`src/rtl/proc_pkg.sv`:
```
// -----------------------------------------------------------------------------
// proc_pkg
//   Constants and types shared by the Proc program loader.
//   - ADDR_W / DATA_W : width of Proc's instruction-memory load port.
//   - loader_state_e  : encoding of the prog_loader control states.
// -----------------------------------------------------------------------------
package proc_pkg;

    localparam int ADDR_W = 9;
    localparam int DATA_W = 32;

    typedef enum logic [2:0] {
        IDLE   = 3'd0,
        LEN_HI = 3'd1,
        LEN_LO = 3'd2,
        WORD   = 3'd3,
        WRITE  = 3'd4,
        CKSUM  = 3'd5,
        DONE   = 3'd6,
        ERR    = 3'd7
    } loader_state_e;

endpackage

```
`src/rtl/prog_loader_byte_to_word.sv`:
```
// -----------------------------------------------------------------------------
// byte_to_word
//   Big-endian 4-byte assembler. Bytes shift in MSB first; on the 4th byte
//   word_valid pulses combinationally together with the complete word, so the
//   consumer can capture it on that same edge.
//
// Ports:
//   clk        in   clock, rising edge
//   rst        in   asynchronous active-low reset
//   clear      in   synchronous restart of the byte counter
//   byte_in    in   [7:0] incoming stream byte
//   byte_valid in   byte_in is consumed this cycle
//   word       out  [DATA_W-1:0] {three held bytes, byte_in}
//   word_valid out  byte_valid on the 4th byte of a word
// -----------------------------------------------------------------------------
module byte_to_word
    import proc_pkg::*;
(
    input  logic              clk,
    input  logic              rst,
    input  logic              clear,
    input  logic [7:0]        byte_in,
    input  logic              byte_valid,
    output logic [DATA_W-1:0] word,
    output logic              word_valid
);

    logic [23:0] shreg;
    logic [1:0]  cnt;

    // NOTE: sequential state uses non-blocking assignments so every flop
    // samples pre-edge values regardless of statement order.
    always_ff @(posedge clk or negedge rst) begin
        if (!rst) begin
            shreg <= '0;
            cnt   <= '0;
        end else if (clear) begin
            cnt <= '0;
        end else if (byte_valid) begin
            shreg <= {shreg[15:0], byte_in};
            cnt   <= cnt + 2'd1;  // wraps to 0 after the 4th byte
        end
    end

    // The first three bytes always overwrite all of shreg, so stale contents
    // after a clear never leak into a word.
    assign word       = {shreg, byte_in};
    assign word_valid = byte_valid && (cnt == 2'd3);

endmodule

```
`src/rtl/prog_loader.sv`:
```
// -----------------------------------------------------------------------------
// prog_loader
//   Program-load stage for the Proc core. Accepts a byte stream
//   (16-bit word count N, MSB first, then N big-endian 32-bit words), writes
//   the words to consecutive addresses from BASE_ADDR through Proc's a/d/we
//   port, then raises exec. A count that would run past DEPTH aborts with err.
//
// Optional feature (macro PROG_LOADER_CHECKSUM_EN):
//   After the words one extra byte is accepted and compared with the XOR of
//   all preceding stream bytes (length bytes included); match -> exec,
//   mismatch -> err. Required even when N = 0.
//
// Ports:
//   clk       in   clock, rising edge
//   rst       in   asynchronous active-low reset
//   start     in   one-cycle pulse; begins or restarts a load (wins over data)
//   in_data   in   [7:0] stream byte
//   in_valid  in   in_data valid
//   in_ready  out  byte accepted this cycle when in_valid is also high
//   mem_a     out  [ADDR_W-1:0] Proc a
//   mem_d     out  [DATA_W-1:0] Proc d (DATA_W must be 32)
//   mem_we    out  Proc we, one cycle per word
//   exec      out  Proc exec, held until start/reset
//   busy      out  load in progress
//   err       out  load aborted, held until start/reset
// -----------------------------------------------------------------------------
module prog_loader #(
    parameter int ADDR_W    = proc_pkg::ADDR_W,
    parameter int DATA_W    = proc_pkg::DATA_W,
    parameter int DEPTH     = 512,
    parameter int BASE_ADDR = 0
) (
    input  logic              clk,
    input  logic              rst,
    input  logic              start,
    input  logic [7:0]        in_data,
    input  logic              in_valid,
    output logic              in_ready,
    output logic [ADDR_W-1:0] mem_a,
    output logic [DATA_W-1:0] mem_d,
    output logic              mem_we,
    output logic              exec,
    output logic              busy,
    output logic              err
);

    import proc_pkg::*;

    // Plain vector state with named constants keeps the encoding visible to
    // older tooling that does not understand enum-typed ports or probes.
    localparam logic [2:0] S_IDLE   = IDLE;
    localparam logic [2:0] S_LEN_HI = LEN_HI;
    localparam logic [2:0] S_LEN_LO = LEN_LO;
    localparam logic [2:0] S_WORD   = WORD;
    localparam logic [2:0] S_WRITE  = WRITE;
    localparam logic [2:0] S_DONE   = DONE;
    localparam logic [2:0] S_ERR    = ERR;
`ifdef PROG_LOADER_CHECKSUM_EN
    localparam logic [2:0] S_CKSUM  = CKSUM;
    // Both "load finished" paths must pass through the checksum byte first.
    localparam logic [2:0] S_FINISH = S_CKSUM;
`else
    localparam logic [2:0] S_FINISH = S_DONE;
`endif

    // Words that fit between BASE_ADDR and the top of memory.
    localparam int CAPACITY = DEPTH - BASE_ADDR;

    logic [2:0]        state;
    logic [15:0]       word_cnt;   // N from the length header
    logic [15:0]       word_idx;   // words written so far
    logic [15:0]       idx_inc;
    logic [15:0]       len_next;
    logic              len_too_big;
    logic              xfer;
    logic [DATA_W-1:0] asm_word;
    logic              asm_valid;
`ifdef PROG_LOADER_CHECKSUM_EN
    logic [7:0]        csum;
`endif

    // NOTE: every output of a combinational block gets a default first, so
    // no path through it leaves a value unassigned (which would infer a latch).
    always_comb begin
        in_ready = 1'b0;
        if (!start) begin
            unique case (state)
                S_LEN_HI, S_LEN_LO, S_WORD: in_ready = 1'b1;
`ifdef PROG_LOADER_CHECKSUM_EN
                S_CKSUM:                    in_ready = 1'b1;
`endif
                default:                    in_ready = 1'b0;
            endcase
        end
    end

    assign xfer     = in_valid && in_ready;
    assign mem_we   = (state == S_WRITE);
    assign exec     = (state == S_DONE);
    assign err      = (state == S_ERR);
    assign busy     = (state == S_LEN_HI) || (state == S_LEN_LO) ||
                      (state == S_WORD)   || (state == S_WRITE);

    assign idx_inc     = word_idx + 16'd1;
    assign len_next    = {word_cnt[15:8], in_data};
    assign len_too_big = int'({16'd0, len_next}) > CAPACITY;

    byte_to_word u_asm (
        .clk        (clk),
        .rst        (rst),
        .clear      (start),
        .byte_in    (in_data),
        .byte_valid (xfer && (state == S_WORD)),
        .word       (asm_word),
        .word_valid (asm_valid)
    );

    always_ff @(posedge clk or negedge rst) begin
        if (!rst) begin
            state    <= S_IDLE;
            word_cnt <= '0;
            word_idx <= '0;
            mem_a    <= '0;
            mem_d    <= '0;
        end else if (start) begin
            // Restart from anywhere; mem_a/mem_d keep their last value.
            state    <= S_LEN_HI;
            word_cnt <= '0;
            word_idx <= '0;
        end else begin
            unique case (state)
                S_LEN_HI: begin
                    if (xfer) begin
                        word_cnt[15:8] <= in_data;
                        state          <= S_LEN_LO;
                    end
                end
                S_LEN_LO: begin
                    if (xfer) begin
                        word_cnt[7:0] <= in_data;
                        if (len_next == 16'd0) begin
                            state <= S_FINISH;
                        end else if (len_too_big) begin
                            state <= S_ERR;
                        end else begin
                            state <= S_WORD;
                        end
                    end
                end
                S_WORD: begin
                    // Port registers load here so they are stable for the
                    // whole WRITE cycle and hold afterwards.
                    if (asm_valid) begin
                        mem_a <= ADDR_W'(BASE_ADDR + int'(word_idx));
                        mem_d <= asm_word;
                        state <= S_WRITE;
                    end
                end
                S_WRITE: begin
                    word_idx <= idx_inc;
                    state    <= (idx_inc == word_cnt) ? S_FINISH : S_WORD;
                end
`ifdef PROG_LOADER_CHECKSUM_EN
                S_CKSUM: begin
                    if (xfer) begin
                        state <= (in_data == csum) ? S_DONE : S_ERR;
                    end
                end
`endif
                default: ;  // IDLE, DONE, ERR wait for start
            endcase
        end
    end

`ifdef PROG_LOADER_CHECKSUM_EN
    // Running XOR of every accepted byte since the last start.
    always_ff @(posedge clk or negedge rst) begin
        if (!rst) begin
            csum <= '0;
        end else if (start) begin
            csum <= '0;
        end else if (xfer) begin
            csum <= csum ^ in_data;
        end
    end
`endif

endmodule

```
`config.mk`:
```
export PLATFORM = ihp-sg13g2
export DESIGN_NAME = prog_loader
export DESIGN_NICKNAME = d
export VERILOG_FILES = /design/src/rtl/proc_pkg.sv /design/src/rtl/prog_loader_byte_to_word.sv /design/src/rtl/prog_loader.sv
export SDC_FILE = /design/constraint.sdc
export NUM_CORES = 1
export LEC_CHECK = 0
export ABC_AREA = 1
export BUFFER_PORTS_ARGS = -buffer_cell sg13g2_buf_4
export CAP_MARGIN = 5
export CORE_AREA = 18 18 151 180
export DETAILED_ROUTE_END_ITERATION = 16
export DIE_AREA = 0 0 169 198
export PLACE_DENSITY = 0.7
export SLEW_MARGIN = 40
export SYNTH_ARGS = -nofsm -noshare
export SYNTH_HDL_FRONTEND = slang
export SYNTH_HIERARCHICAL = 1
export SYNTH_SLANG_ARGS = --single-unit
export TNS_END_PERCENT = 50
```
`constraint.sdc`:
```
create_clock -name clk -period 2 [get_ports clk]
set_clock_uncertainty 0.05 [all_clocks]
set_input_delay 0.2 -clock clk [delete_from_list [all_inputs] [get_ports clk]]
set_output_delay 0.2 -clock clk [all_outputs]
set_load 0.05 [all_outputs]
```
`ihp-sg13g2_excerpts/config.mk`:
```
# From ihp-sg13g2/config.mk (excerpt)
# The design's config.mk overrides what is set with ?=.
export DONT_USE_CELLS += \
sg13g2_lgcp_1 \
sg13g2_sighold \
sg13g2_slgcp_1 \
sg13g2_dfrbp_2
export MIN_ROUTING_LAYER    ?= Metal2
export MAX_ROUTING_LAYER    ?= Metal5
```
`ihp-sg13g2_excerpts/tech.lef`:
```
# From ihp-sg13g2/lef/sg13g2_tech.lef (excerpt)
LAYER Metal1
  TYPE ROUTING ;
  DIRECTION HORIZONTAL ;
  PITCH 0.42 ;
  WIDTH 0.16 ;
END Metal1
LAYER Metal2
  TYPE ROUTING ;
  DIRECTION VERTICAL ;
  PITCH 0.48 ;
  WIDTH 0.20 ;
END Metal2
LAYER Metal3
  TYPE ROUTING ;
  DIRECTION HORIZONTAL ;
  PITCH 0.42 ;
  WIDTH 0.20 ;
END Metal3
LAYER Metal4
  TYPE ROUTING ;
  DIRECTION VERTICAL ;
  PITCH 0.48 ;
  WIDTH 0.20 ;
END Metal4
LAYER Metal5
  TYPE ROUTING ;
  DIRECTION HORIZONTAL ;
  PITCH 0.42 ;
  WIDTH 0.20 ;
END Metal5
# From ihp-sg13g2/lef/sg13g2_stdcell.lef (excerpt)
SITE CoreSite
  CLASS CORE ;
  SIZE 0.48 BY 3.78 ;
END CoreSite
```
`ihp-sg13g2_excerpts/setRC.tcl`:
```
# From ihp-sg13g2/setRC.tcl (excerpt)
# kohm/um and pF/um, for estimates until the routed wires are extracted.
set_layer_rc -layer Metal2 -resistance 2.53519E-03 -capacitance 1.69121E-04
set_layer_rc -layer Metal3 -resistance 1.54329E-03 -capacitance 1.82832E-04
set_layer_rc -layer Metal4 -resistance 6.31424E-04 -capacitance 1.66454E-04
set_layer_rc -layer Metal5 -resistance 6.84051E-04 -capacitance 8.57431E-05
set_wire_rc -signal -resistance 2.07259E-03 -capacitance 1.73072E-04
set_wire_rc -clock -resistance 2.48603E-03 -capacitance 1.44812E-04
```
`ihp-sg13g2_excerpts/cells.lib`:
```
/* An excerpt, not the whole library; the values are those that the flow read. It holds, for a
   selection of cell families, the type with the most instances after synthesis of run 1. Some cells
   of the worst setup path after synthesis of run 1 are included. Some of that path's arcs have
   their delay table, with only the index points near the path's slews and loads. Of an arc's
   conditions, only those that set its delay on the path are kept. Other cells, attributes and
   tables are omitted. */
/* ihp-sg13g2/lib/sg13g2_stdcell_typ_1p20V_25C.lib */
library (sg13g2_stdcell_typ_1p20V_25C) {
  delay_model : table_lookup;
  capacitive_load_unit (1,pf);
  leakage_power_unit : "1pW";
  time_unit : "1ns";
  voltage_unit : "1V";
  nom_temperature : 25;
  nom_voltage : 1.2;
  operating_conditions (sg13g2_stdcell_typ_1p20V_25C) {
    process : 1;
    temperature : 25;
    voltage : 1.2;
  }
  lu_table_template (TIMING_DELAY_7x7ds1) {
    variable_1 : input_net_transition;
    variable_2 : total_output_net_capacitance;
  }
  cell (sg13g2_dfrbpq_1) {
    area : 48.9888;
    cell_leakage_power : 510.516;
    pin (Q) {
      direction : "output";
      function : "IQ";
      max_capacitance : 0.3;
      timing () {
        related_pin : "CLK";
        timing_sense : non_unate;
        timing_type : rising_edge;
        cell_rise (TIMING_DELAY_7x7ds1) {
          index_1 ("0.0186, 0.0966");
          index_2 ("0.001, 0.0234, 0.039");
          values ( \
            "0.156312, 0.221556, 0.264872", \
            "0.193883, 0.259702, 0.303134" \
          );
        }
      }
    }
    pin (CLK) {
      direction : "input";
      capacitance : 0.00276968;
    }
    pin (D) {
      direction : "input";
      capacitance : 0.00141962;
    }
    pin (RESET_B) {
      direction : "input";
      capacitance : 0.00508666;
    }
    ff (IQ,IQN) {
      clear : "RESET_B'";
      clocked_on : "CLK";
      next_state : "D";
    }
  }
  cell (sg13g2_inv_1) {
    area : 5.4432;
    cell_leakage_power : 63.0032;
    pin (Y) {
      direction : "output";
      function : "!(A)";
      max_capacitance : 0.3;
      timing () {
        related_pin : "A";
        timing_sense : negative_unate;
        timing_type : combinational;
        cell_fall (TIMING_DELAY_7x7ds1) {
          index_1 ("0.0186, 0.0966");
          index_2 ("0.001, 0.0234, 0.039");
          values ( \
            "0.0198838, 0.0721482, 0.106608", \
            "0.0396842, 0.11785, 0.155482" \
          );
        }
      }
    }
    pin (A) {
      direction : "input";
      capacitance : 0.00286745;
    }
  }
  cell (sg13g2_mux2_1) {
    area : 18.144;
    pin (X) {
      direction : "output";
      function : "(!S*A0)+(S*A1)";
      max_capacitance : 0.3;
      timing () {
        related_pin : "S";
        timing_sense : negative_unate;
        timing_type : combinational;
        when : "(A0 * !A1)";
        cell_fall (TIMING_DELAY_7x7ds1) {
          index_1 ("0.174, 0.3294");
          index_2 ("0.001, 0.0234");
          values ( \
            "0.193266, 0.259153", \
            "0.223782, 0.289763" \
          );
        }
      }
    }
    pin (A0) {
      direction : "input";
      capacitance : 0.00278055;
    }
    pin (A1) {
      direction : "input";
      capacitance : 0.00288461;
    }
    pin (S) {
      direction : "input";
      capacitance : 0.00505031;
    }
  }
  cell (sg13g2_nand2_1) {
    area : 7.2576;
    cell_leakage_power : 81.2456;
    pin (Y) {
      direction : "output";
      function : "!(A*B)";
      max_capacitance : 0.3;
    }
    pin (A) {
      direction : "input";
      capacitance : 0.00288593;
    }
    pin (B) {
      direction : "input";
      capacitance : 0.00297812;
    }
  }
  cell (sg13g2_nand3_1) {
    area : 9.072;
    pin (Y) {
      direction : "output";
      function : "!(A*B*C)";
      max_capacitance : 0.3;
      timing () {
        related_pin : "B";
        timing_sense : negative_unate;
        timing_type : combinational;
        cell_fall (TIMING_DELAY_7x7ds1) {
          index_1 ("0.0966, 0.174, 0.3294");
          index_2 ("0.001, 0.0234");
          values ( \
            "0.0793009, 0.223065", \
            "0.0964369, 0.254611", \
            "0.119542, 0.308527" \
          );
        }
      }
    }
    pin (A) {
      direction : "input";
      capacitance : 0.00287977;
    }
    pin (B) {
      direction : "input";
      capacitance : 0.00300949;
    }
    pin (C) {
      direction : "input";
      capacitance : 0.00297917;
    }
  }
  cell (sg13g2_nor3_1) {
    area : 9.072;
    pin (Y) {
      direction : "output";
      function : "!(A+B+C)";
      max_capacitance : 0.3;
      timing () {
        related_pin : "C";
        timing_sense : negative_unate;
        timing_type : combinational;
        cell_rise (TIMING_DELAY_7x7ds1) {
          index_1 ("0.0186, 0.0966");
          index_2 ("0.001, 0.0234");
          values ( \
            "0.05497, 0.255903", \
            "0.079928, 0.28532" \
          );
        }
      }
    }
    pin (A) {
      direction : "input";
      capacitance : 0.00301098;
    }
    pin (B) {
      direction : "input";
      capacitance : 0.00302226;
    }
    pin (C) {
      direction : "input";
      capacitance : 0.00289876;
    }
  }
  cell (sg13g2_o21ai_1) {
    area : 9.072;
    cell_leakage_power : 126.64;
    pin (Y) {
      direction : "output";
      function : "!((A1+A2)*B1)";
      max_capacitance : 0.3;
    }
    pin (A1) {
      direction : "input";
      capacitance : 0.00337155;
    }
    pin (A2) {
      direction : "input";
      capacitance : 0.0033406;
    }
    pin (B1) {
      direction : "input";
      capacitance : 0.00320963;
    }
  }
}
```
## Use of the excerpt's cells after synthesis of run 1

Cells by type:

| cell | count | area (um2) |
|---|---|---|
| dfrbpq_1 | 102 | 4,996.9 |
| nand2_1 | 84 | 609.6 |
| inv_1 | 57 | 310.3 |
| o21ai_1 | 49 | 444.5 |
| mux2_1 | 32 | 580.6 |
| nand3_1 | 32 | 290.3 |
| nor3_1 | 7 | 63.5 |
| other types (17) | 121 | 1,148.5 |
| total | 484 | 8,444.2 |

## Cell delays on the worst setup path before layout of run 1

OpenSTA, ideal clock, no wires.

| launch | value |
|---|---|
| path type | reg-to-reg |
| clock arrival at the launching flip-flop | 0.0000 ns |

Arc by arc:

| cell | pins | transitions | input transition (ns) | load (pF) | cell delay (ns) | output arrival (ns) |
|---|---|---|---|---|---|---|
| dfrbpq_1 | CLK to Q | rise to rise | 0.0000 | 0.0119 | 0.1790 | 0.1790 |
| inv_1 | A to Y | rise to fall | 0.0589 | 0.0120 | 0.0625 | 0.2414 |
| nor3_1 | C to Y | fall to rise | 0.0497 | 0.0094 | 0.1408 | 0.3822 |
| nor2_1 | B to Y | rise to fall | 0.1576 | 0.0057 | 0.0720 | 0.4542 |
| nor2_1 | B to Y | fall to rise | 0.0503 | 0.0529 | 0.3525 | 0.8067 |
| nand2_1 | A to Y | rise to fall | 0.4444 | 0.0088 | 0.1606 | 0.9673 |
| nor2_1 | B to Y | fall to rise | 0.1283 | 0.0120 | 0.1386 | 1.1059 |
| nand3_1 | B to Y | rise to fall | 0.1301 | 0.0050 | 0.1138 | 1.2198 |
| inv_1 | A to Y | fall to rise | 0.0783 | 0.0029 | 0.0423 | 1.2621 |
| inv_1 | A to Y | rise to fall | 0.0325 | 0.0059 | 0.0358 | 1.2980 |
| nor3_1 | B to Y | fall to rise | 0.0271 | 0.0115 | 0.1671 | 1.4651 |
| buf_1 | A to X | rise to rise | 0.1820 | 0.0510 | 0.2493 | 1.7144 |
| mux2_1 | S to X | rise to fall | 0.2154 | 0.0014 | 0.2027 | 1.9171 |

| at the end point | value |
|---|---|
| arrival time | 1.9171 ns |
| data required time | 1.8266 ns |
| path slack | -0.0904 ns |

==> flow_metrics.tcl, run 1 <==
set metrics [dict create \
    wire_per_inst_um 23.8 \
    reg2reg_depth 15 \
    clock_sinks 102 \
    required_ns 2.13 \
    grt_start_max_net_pins 17 \
    crit_path_max_fanout 5 \
    wl_mm 14.4 \
    slew_viol_final 0 \
    seqPwrFrac_pct 58.0 \
    ant_nets 0 \
    worstHoldPathCells 3 \
    avgSynthCellArea_um2 17.4 \
    cp-end-kind "register" \
    grt_pass1_vias 3615 \
    antenna_found_initial 0 \
    start_util_pct 40.1 \
    min_path_type "input pin to register" \
    cts_max_level 4 \
    yosys_warnings 4 \
    pin_count 58 \
    placed_area_um2 9520 \
    clk_path_buf_depth 2 \
    r2r-start "word_idx[0]" \
    crit_slowest_cell "dfrbpq_2" \
    ys_types 24 \
    synth_comb_area_leader "simple AND/OR/NAND/NOR gates" \
    path_cells "nand2_2, nor3_2, nand4_1, nor3_2, nand4_1, buf_1, buf_1, nand2_1, xnor2_1, nand3_1, nor2_2, nand4_1, nand2_1, nand2_1, nand2_1" \
    areaGrowthSynthToFinish_pct 23.7 \
    ys_ff_latch 102 \
    syn_area_um2 8440 \
    grt_pass1_wl_mm 23.0 \
    slew_headroom_pct 85.8 \
    dieWidth_um 169 \
    num-nets-final 611 \
    hold_start "in_data[5]" \
    drv_fanout 1 \
    violations "max-fanout violations" \
    path_class "register to register" \
    period_share_pct 95.5 \
    p_comb_share_pct 9.3 \
    rrSetupSlack_ns 0.09 \
    synthCells 484 \
    hpwl_mm 11.1 \
    synth_compound_area_share_pct 7.80 \
    rows 42 \
    vias 3511 \
    worst_slew_pin_slew_ns 0.357 \
    max_stage_delay_ns 0.21 \
    worstReg2RegEnd "state[2]" \
    cap_violations 0 \
    grtUsageTotal_pct 6.01 \
    layout_min_cycle_time_ns 1.91 \
    synth_xor_area_share_pct 2.75 \
    crit_path_start_kind "register" \
    die-area_um2 33500 \
    antennaDiodeCount 0 \
    first_pass_iters 4 \
    gp_congestion 0.456 \
    tap_cells 0 \
    cts_tree "done" \
    path_common_cell "nand2_1" \
    p_sw_share_pct 18.5 \
    finalPower_mw 5.50 \
    cts_root_buf "buf_8" \
    powerDensity_nw_per_um2 527 \
    yosysSeqAreaShare_pct 59.2 \
    setup_violations 0 \
    max_freq_ghz 0.524 \
    ys.flop_type "dfrbpq_1" \
    grt_overflow_total 0 \
    hold_end "u_asm/shreg[5]" \
    clk_latency_ns 0.29 \
    max-vdd-ir-drop_mv 17.3 \
    arrival_ns 2.04 \
    hold_buffers 0 \
    outcome "complete, but fails checks" \
    drt_iter0_drc 217 \
    portBuffers 57 \
    yosys.area_share.simple_pct 17.5 \
    intPower_mw 4.48 \
    clkTransAtPathRegs_ns 0.03 \
    synth_fp_nets 496 \
    layout-drive-gt1-share_pct 16.5 \
    muxShareOfSynthArea_pct 6.88 \
    power.switching_mw 1.02 \
    final_area_um2 10400 \
    core_um2 21000 \
    finalHoldViolCount 0 \
    drcViolationCount 0 \
    numCtsBuffers 17 \
    die_height_um 198 \
    viasPerCell 5.78 \
    clkPwrFrac_pct 32.7 \
    p_leak_nw 735 \
]
[Yosys cell counts, types with 2 or more instances]
library cell	count	share of area (%)
nor3_1	7	0.75
nand3_1	32	3.4
inv_1	57	3.7
xor2_1	2	0.34
nand4_1	6	0.77
buf_1	21	1.8
nor4_1	2	0.26
mux2_1	32	6.9
nand2b_1	2	0.21
a21oi_1	21	2.3
nor2_1	37	3.2
nor2b_1	3	0.32
buf_4	2	0.34
nand2_2	2	0.26
nor3_2	4	0.77
o21ai_1	49	5.3
xnor2_1	14	2.4
nand2_1	84	7.2
dfrbpq_1	102	59
[layout by cell type (no fill, tap or decap), drive strengths merged]
master / instances
nand3: 32
nand3b: 1
nor2: 37
buf: 136
xor2: 2
mux2: 32
a21oi: 21
inv: 68
nand2: 86
a21o: 1
dfrbpq: 102
nor2b: 3
xnor2: 14
nor3: 11
a22oi: 1
nor4: 2
o21ai: 49
and3: 1
nand4: 6
nand2b: 2
[cell type report]
cell class                 count  area [um^2]
multi-input combinational    301         2980
clock inverter                10         54.4
inverter                      58          323
clock buffer                  17          749
sequential                   102         5000
fill                        1174        10600
timing repair buffer         119         1340
[per-layer routing]
layer | vias up | routed length (um) | GRT usage (%)
Metal5 | - | 0 | 0
Metal4 | 0 | 256 | 0
Metal3 | 44 | 5980 | 9.03
Metal2 | 1567 | 8210 | 15.8
Metal1 | 1900 | - | -
[cells by family after synthesis]
kind of cell / after synthesis
and+or+nand+nor: 181
buffers and inverters: 81
xor gates and xnor gates: 16
DFF: 102
muxes: 32
AOI/OAI and AO/OA: 72
[stage by stage]
stage | setup TNS (ns) | hold slack, ns | setup WS [ns] | instances | utilization (%)
3_5_place_dp | 0 | 0.233 | 0.0639 | 568 | 45.3
4_1_cts | 0 | 0.0352 | 0.0536 | 595 | 49.1
3_3_place_gp | 0 | 0.229 | 0.180 | 568 | 45.3
6_report | 0 | 0.0524 | 0.0906 | 607 | 49.7
5_1_grt | -0.0507 | 0.0401 | -0.0373 | 607 | 49.7
2_1_floorplan | 0 | 0.218 | 0.0941 | 484 | -
[sequential cells by signal, indices dropped and copies added (netlist names)]
name / count
word_idx: 16
mem_d: 32
state: 3
u_asm/shreg: 24
mem_a: 9
u_asm/cnt: 2
word_cnt: 16
[repair_timing]
action / 4_1_cts / 5_1_grt
setup buffers: 0 / 12
setup endpoints to repair: 0 / 37
resized for setup: 0 / 11
[worst max-delay path, delay by kind of cell, from the launching register on]
| kind | cells | cell delay, ns |
|---|---|---|
| flip-flops | 1 | 0.21 |
| AND/OR/NAND/NOR | 12 | 1.26 |
| buffers and inverters | 2 | 0.19 |
| XOR/XNOR | 1 | 0.09 |
[how the worst max path moves through the flow]
stage,start,endpoint,slack (ns),cells past startpoint
after floorplan,state[0],mem_d[0],0.09,12
after global placement,word_idx[1],state[2],0.18,12
after detailed placement,word_idx[1],state[2],0.06,12
after CTS,word_idx[1],state[2],0.05,12
after global routing,word_idx[0],state[2],-0.04,15
final,word_idx[0],state[2],0.09,15
[power by group through the flow]
stage / clock network (mW) / logic (mW) / registers [mW]
global route: 1.91 / 0.580 / 3.21
global placement: 0 / 0.482 / 3.21
finish: 1.80 / 0.510 / 3.19
detailed placement: 0 / 0.496 / 3.21
floorplan: 0 / 0.340 / 3.19
CTS: 1.83 / 0.504 / 3.19
(Power assumes the default switching activity.)
==> run 2: changes to the inputs <==
--- a/config.mk
+++ b/config.mk
@@ -11,7 +11,7 @@
 export CORE_AREA = 18 18 151 180
 export DETAILED_ROUTE_END_ITERATION = 16
 export DIE_AREA = 0 0 169 198
-export PLACE_DENSITY = 0.7
+export PLACE_DENSITY = 0.72
 export SLEW_MARGIN = 40
 export SYNTH_ARGS = -nofsm -noshare
 export SYNTH_HDL_FRONTEND = slang
==> constraint.sdc (replaced) <==
create_clock -name clk -period 1.86 [get_ports clk]
set_clock_uncertainty 0.05 [all_clocks]
set_input_delay 0.186 -clock clk [delete_from_list [all_inputs] [get_ports clk]]
set_output_delay 0.186 -clock clk [all_outputs]
set_load 0.005 [all_outputs]
==> run 2 against run 1 <==
  * Clock-buffer cell count unchanged
  * Sequential cell count did not move
  * The flow finishes with violations (max-fanout violations, negative setup slack)
  * Register-to-register slack worse by 0.17 ns
  * Power increased by 6.8%
  * Sequential power rose by 7.8%
  * Maximum frequency is 1.5% lower
  * Critical path depth rose by 7
  * Utilization increased by 0.72 points
  * Combinational power about the same
  * Critical path type unchanged
  * Design area rose by 1.5%
  * Cell count rose by 3.5%
  * First-iteration DRC count decreased by 18%
==> flow_metrics.tcl, run 2 (synthesis gave the netlist of run 1 again) <==
set metrics [dict create \
    outcome "complete, but fails checks" \
    violations "max-fanout violations, negative setup slack" \
    multi_input_area_um2 2960 \
    vias 3633 \
    cp-end-kind "register" \
    viasPerCell 5.79 \
    first_pass_iters 4 \
    ant_nets 0 \
    n_fill_cell 1174 \
    antennaDiodeCount 0 \
    layout-drive-gt1-share_pct 16.6 \
    dp.cells 575 \
    largest_reg_flops 32 \
    start_util_pct 40.1 \
    numCtsBuffers 17 \
    die-area_um2 33500 \
    antenna_found_initial 0 \
    cts_root_buf "buf_8" \
    min_path_type "input pin to register" \
    reg_top3 "mem_d x32, u_asm/shreg x24" \
    drcViolationCount 0 \
    wl_metal2_mm 8.45 \
    layout.cells.non_filler 628 \
    layout_min_cycle_time_ns 1.94 \
    grtUsageTotal_pct 6.22 \
    p_comb_share_pct 8.7 \
    gp_congestion 0.505 \
    top_register "mem_d" \
    p_sw_share_pct 18.0 \
    slew_headroom_pct 87.1 \
    path_class "register to register" \
    period_share_pct 104 \
    clk_latency_ns 0.30 \
    hold_buffers 0 \
    max_freq_ghz 0.516 \
    finalPower_mw 5.88 \
    die_height_um 198 \
    dr_wl_metal3_mm 6.12 \
    core_um2 21000 \
    worst_slew_pin_slew_ns 0.323 \
    finalHoldViolCount 0 \
    dieWidth_um 169 \
    final-seq-area_um2 5000 \
    final_common_cell "dfrbpq_1" \
    power.switching_mw 1.06 \
    pin_count 58 \
    metal4_wirelength_um 304 \
    clkPwrFrac_pct 32.9 \
    setup_violations 1 \
    rrSetupSlack_ns -0.08 \
    grt_overflow_total 0 \
    num-nets-final 632 \
    layout_setup_ws_ns -0.0789 \
    intPower_mw 4.82 \
    max-vdd-ir-drop_mv 4.68 \
    rsz0062_at_grt "yes" \
    crit_path_start_kind "register" \
    portBuffers 57 \
    arrival_ns 2.06 \
    drv_fanout 1 \
    p_leak_nw 727 \
    cts_tree "done" \
    crit_path_max_fanout 4 \
    tap_cells 0 \
    clkTransAtPathRegs_ns 0.03 \
    final_cell_mix "dfrbpq_1 (100), nand2_1 (83), buf_1 (67)" \
    areaGrowthSynthToFinish_pct 25.5 \
    rows 42 \
    required_ns 1.98 \
    hpwl_mm 11.4 \
    grt_pass1_wl_mm 23.8 \
    cap_violations 0 \
    clock_sinks 102 \
    grt_start_max_net_pins 17 \
    wire_per_inst_um 23.7 \
    cts_max_level 4 \
    slew_viol_final 0 \
    clk_path_buf_depth 2 \
    grt_pass1_vias 3750 \
    drt_iter0_drc 178 \
    seqPwrFrac_pct 58.5 \
    powerDensity_nw_per_um2 555 \
    wl_mm 14.9 \
]
run 2: cell type report:
class,count,share of cell area (%)
clock buffers,17,7.07
clock inverters,10,0.513
inverters,58,3.03
multi-input cells,301,27.9
flip-flops and latches,102,47.2
repair buffers,140,14.3
run 2: critical path, cell delays in order, from the launching register on:
cell and delay [ns]:
dfrbpq_1 0.21, nand3_1 0.13, buf_1 0.12, nand2_1 0.05, nand2_1 0.08, buf_1 0.08
buf_1 0.07, buf_1 0.06, buf_1 0.06, buf_1 0.06, buf_1 0.06, buf_1 0.06
buf_1 0.07, buf_1 0.07, buf_1 0.07, buf_1 0.06, buf_1 0.06, buf_1 0.07
buf_1 0.06, buf_1 0.06, buf_1 0.06, buf_1 0.06, o21ai_1 0.07
run 2: per-stage QoR:
stage / instance area [um^2] / worst slack [ns] / hold slack, ns / TNS (ns) / utilization, %
3_5_place_dp: 9580 / -0.0343 / 0.231 / -0.243 / 45.5
2_1_floorplan: 8440 / 0.129 / 0.218 / 0 / -
3_3_place_gp: 9580 / 0.0831 / 0.228 / 0 / 45.5
6_report: 10600 / -0.0789 / 0.0410 / -0.0789 / 50.4
5_1_grt: 10600 / -0.248 / 0.0162 / -2.93 / 50.4
4_1_cts: 10400 / 0.0214 / 0.0275 / 0 / 49.5
run 2: worst paths after layout:
kind,from,depth (start not counted),end
setup reg to reg,word_idx[2],22,word_idx[3]
hold / removal,in_data[7],3,u_asm/shreg[7]
min in group asynchronous,rst,2,u_asm/shreg[12]
setup / recovery,word_idx[2],22,word_idx[3]
hold reg to reg,word_idx[8],2,word_idx[8]
max in group asynchronous,rst,3,mem_a[8]
run 2: metal layers:
metal / GRT usage [%] / part of all wire (%)
Metal2: 16.6 / 57
Metal3: 9.14 / 41
Metal4: 0 / 2.0
Metal5: 0 / 0.040
run 2: what timing repair did:
item,in CTS,in global routing
endpoints found under the hold margin,0,0
gates cloned,0,0
setup endpoints to repair,17,34
pin swaps,1,10
setup buffers,2,24
resized for setup,1,9
run 2: power groups by stage:
| stage | clock [mW] | combinational, mW | sequential (mW) |
|---|---|---|---|
| 6_report | 1.93 | 0.509 | 3.44 |
| 5_1_grt | 2.05 | 0.593 | 3.46 |
| 3_5_place_dp | 0 | 0.495 | 3.46 |
| 3_3_place_gp | 0 | 0.474 | 3.45 |
| 2_1_floorplan | 0 | 0.321 | 3.43 |
| 4_1_cts | 1.96 | 0.503 | 3.44 |
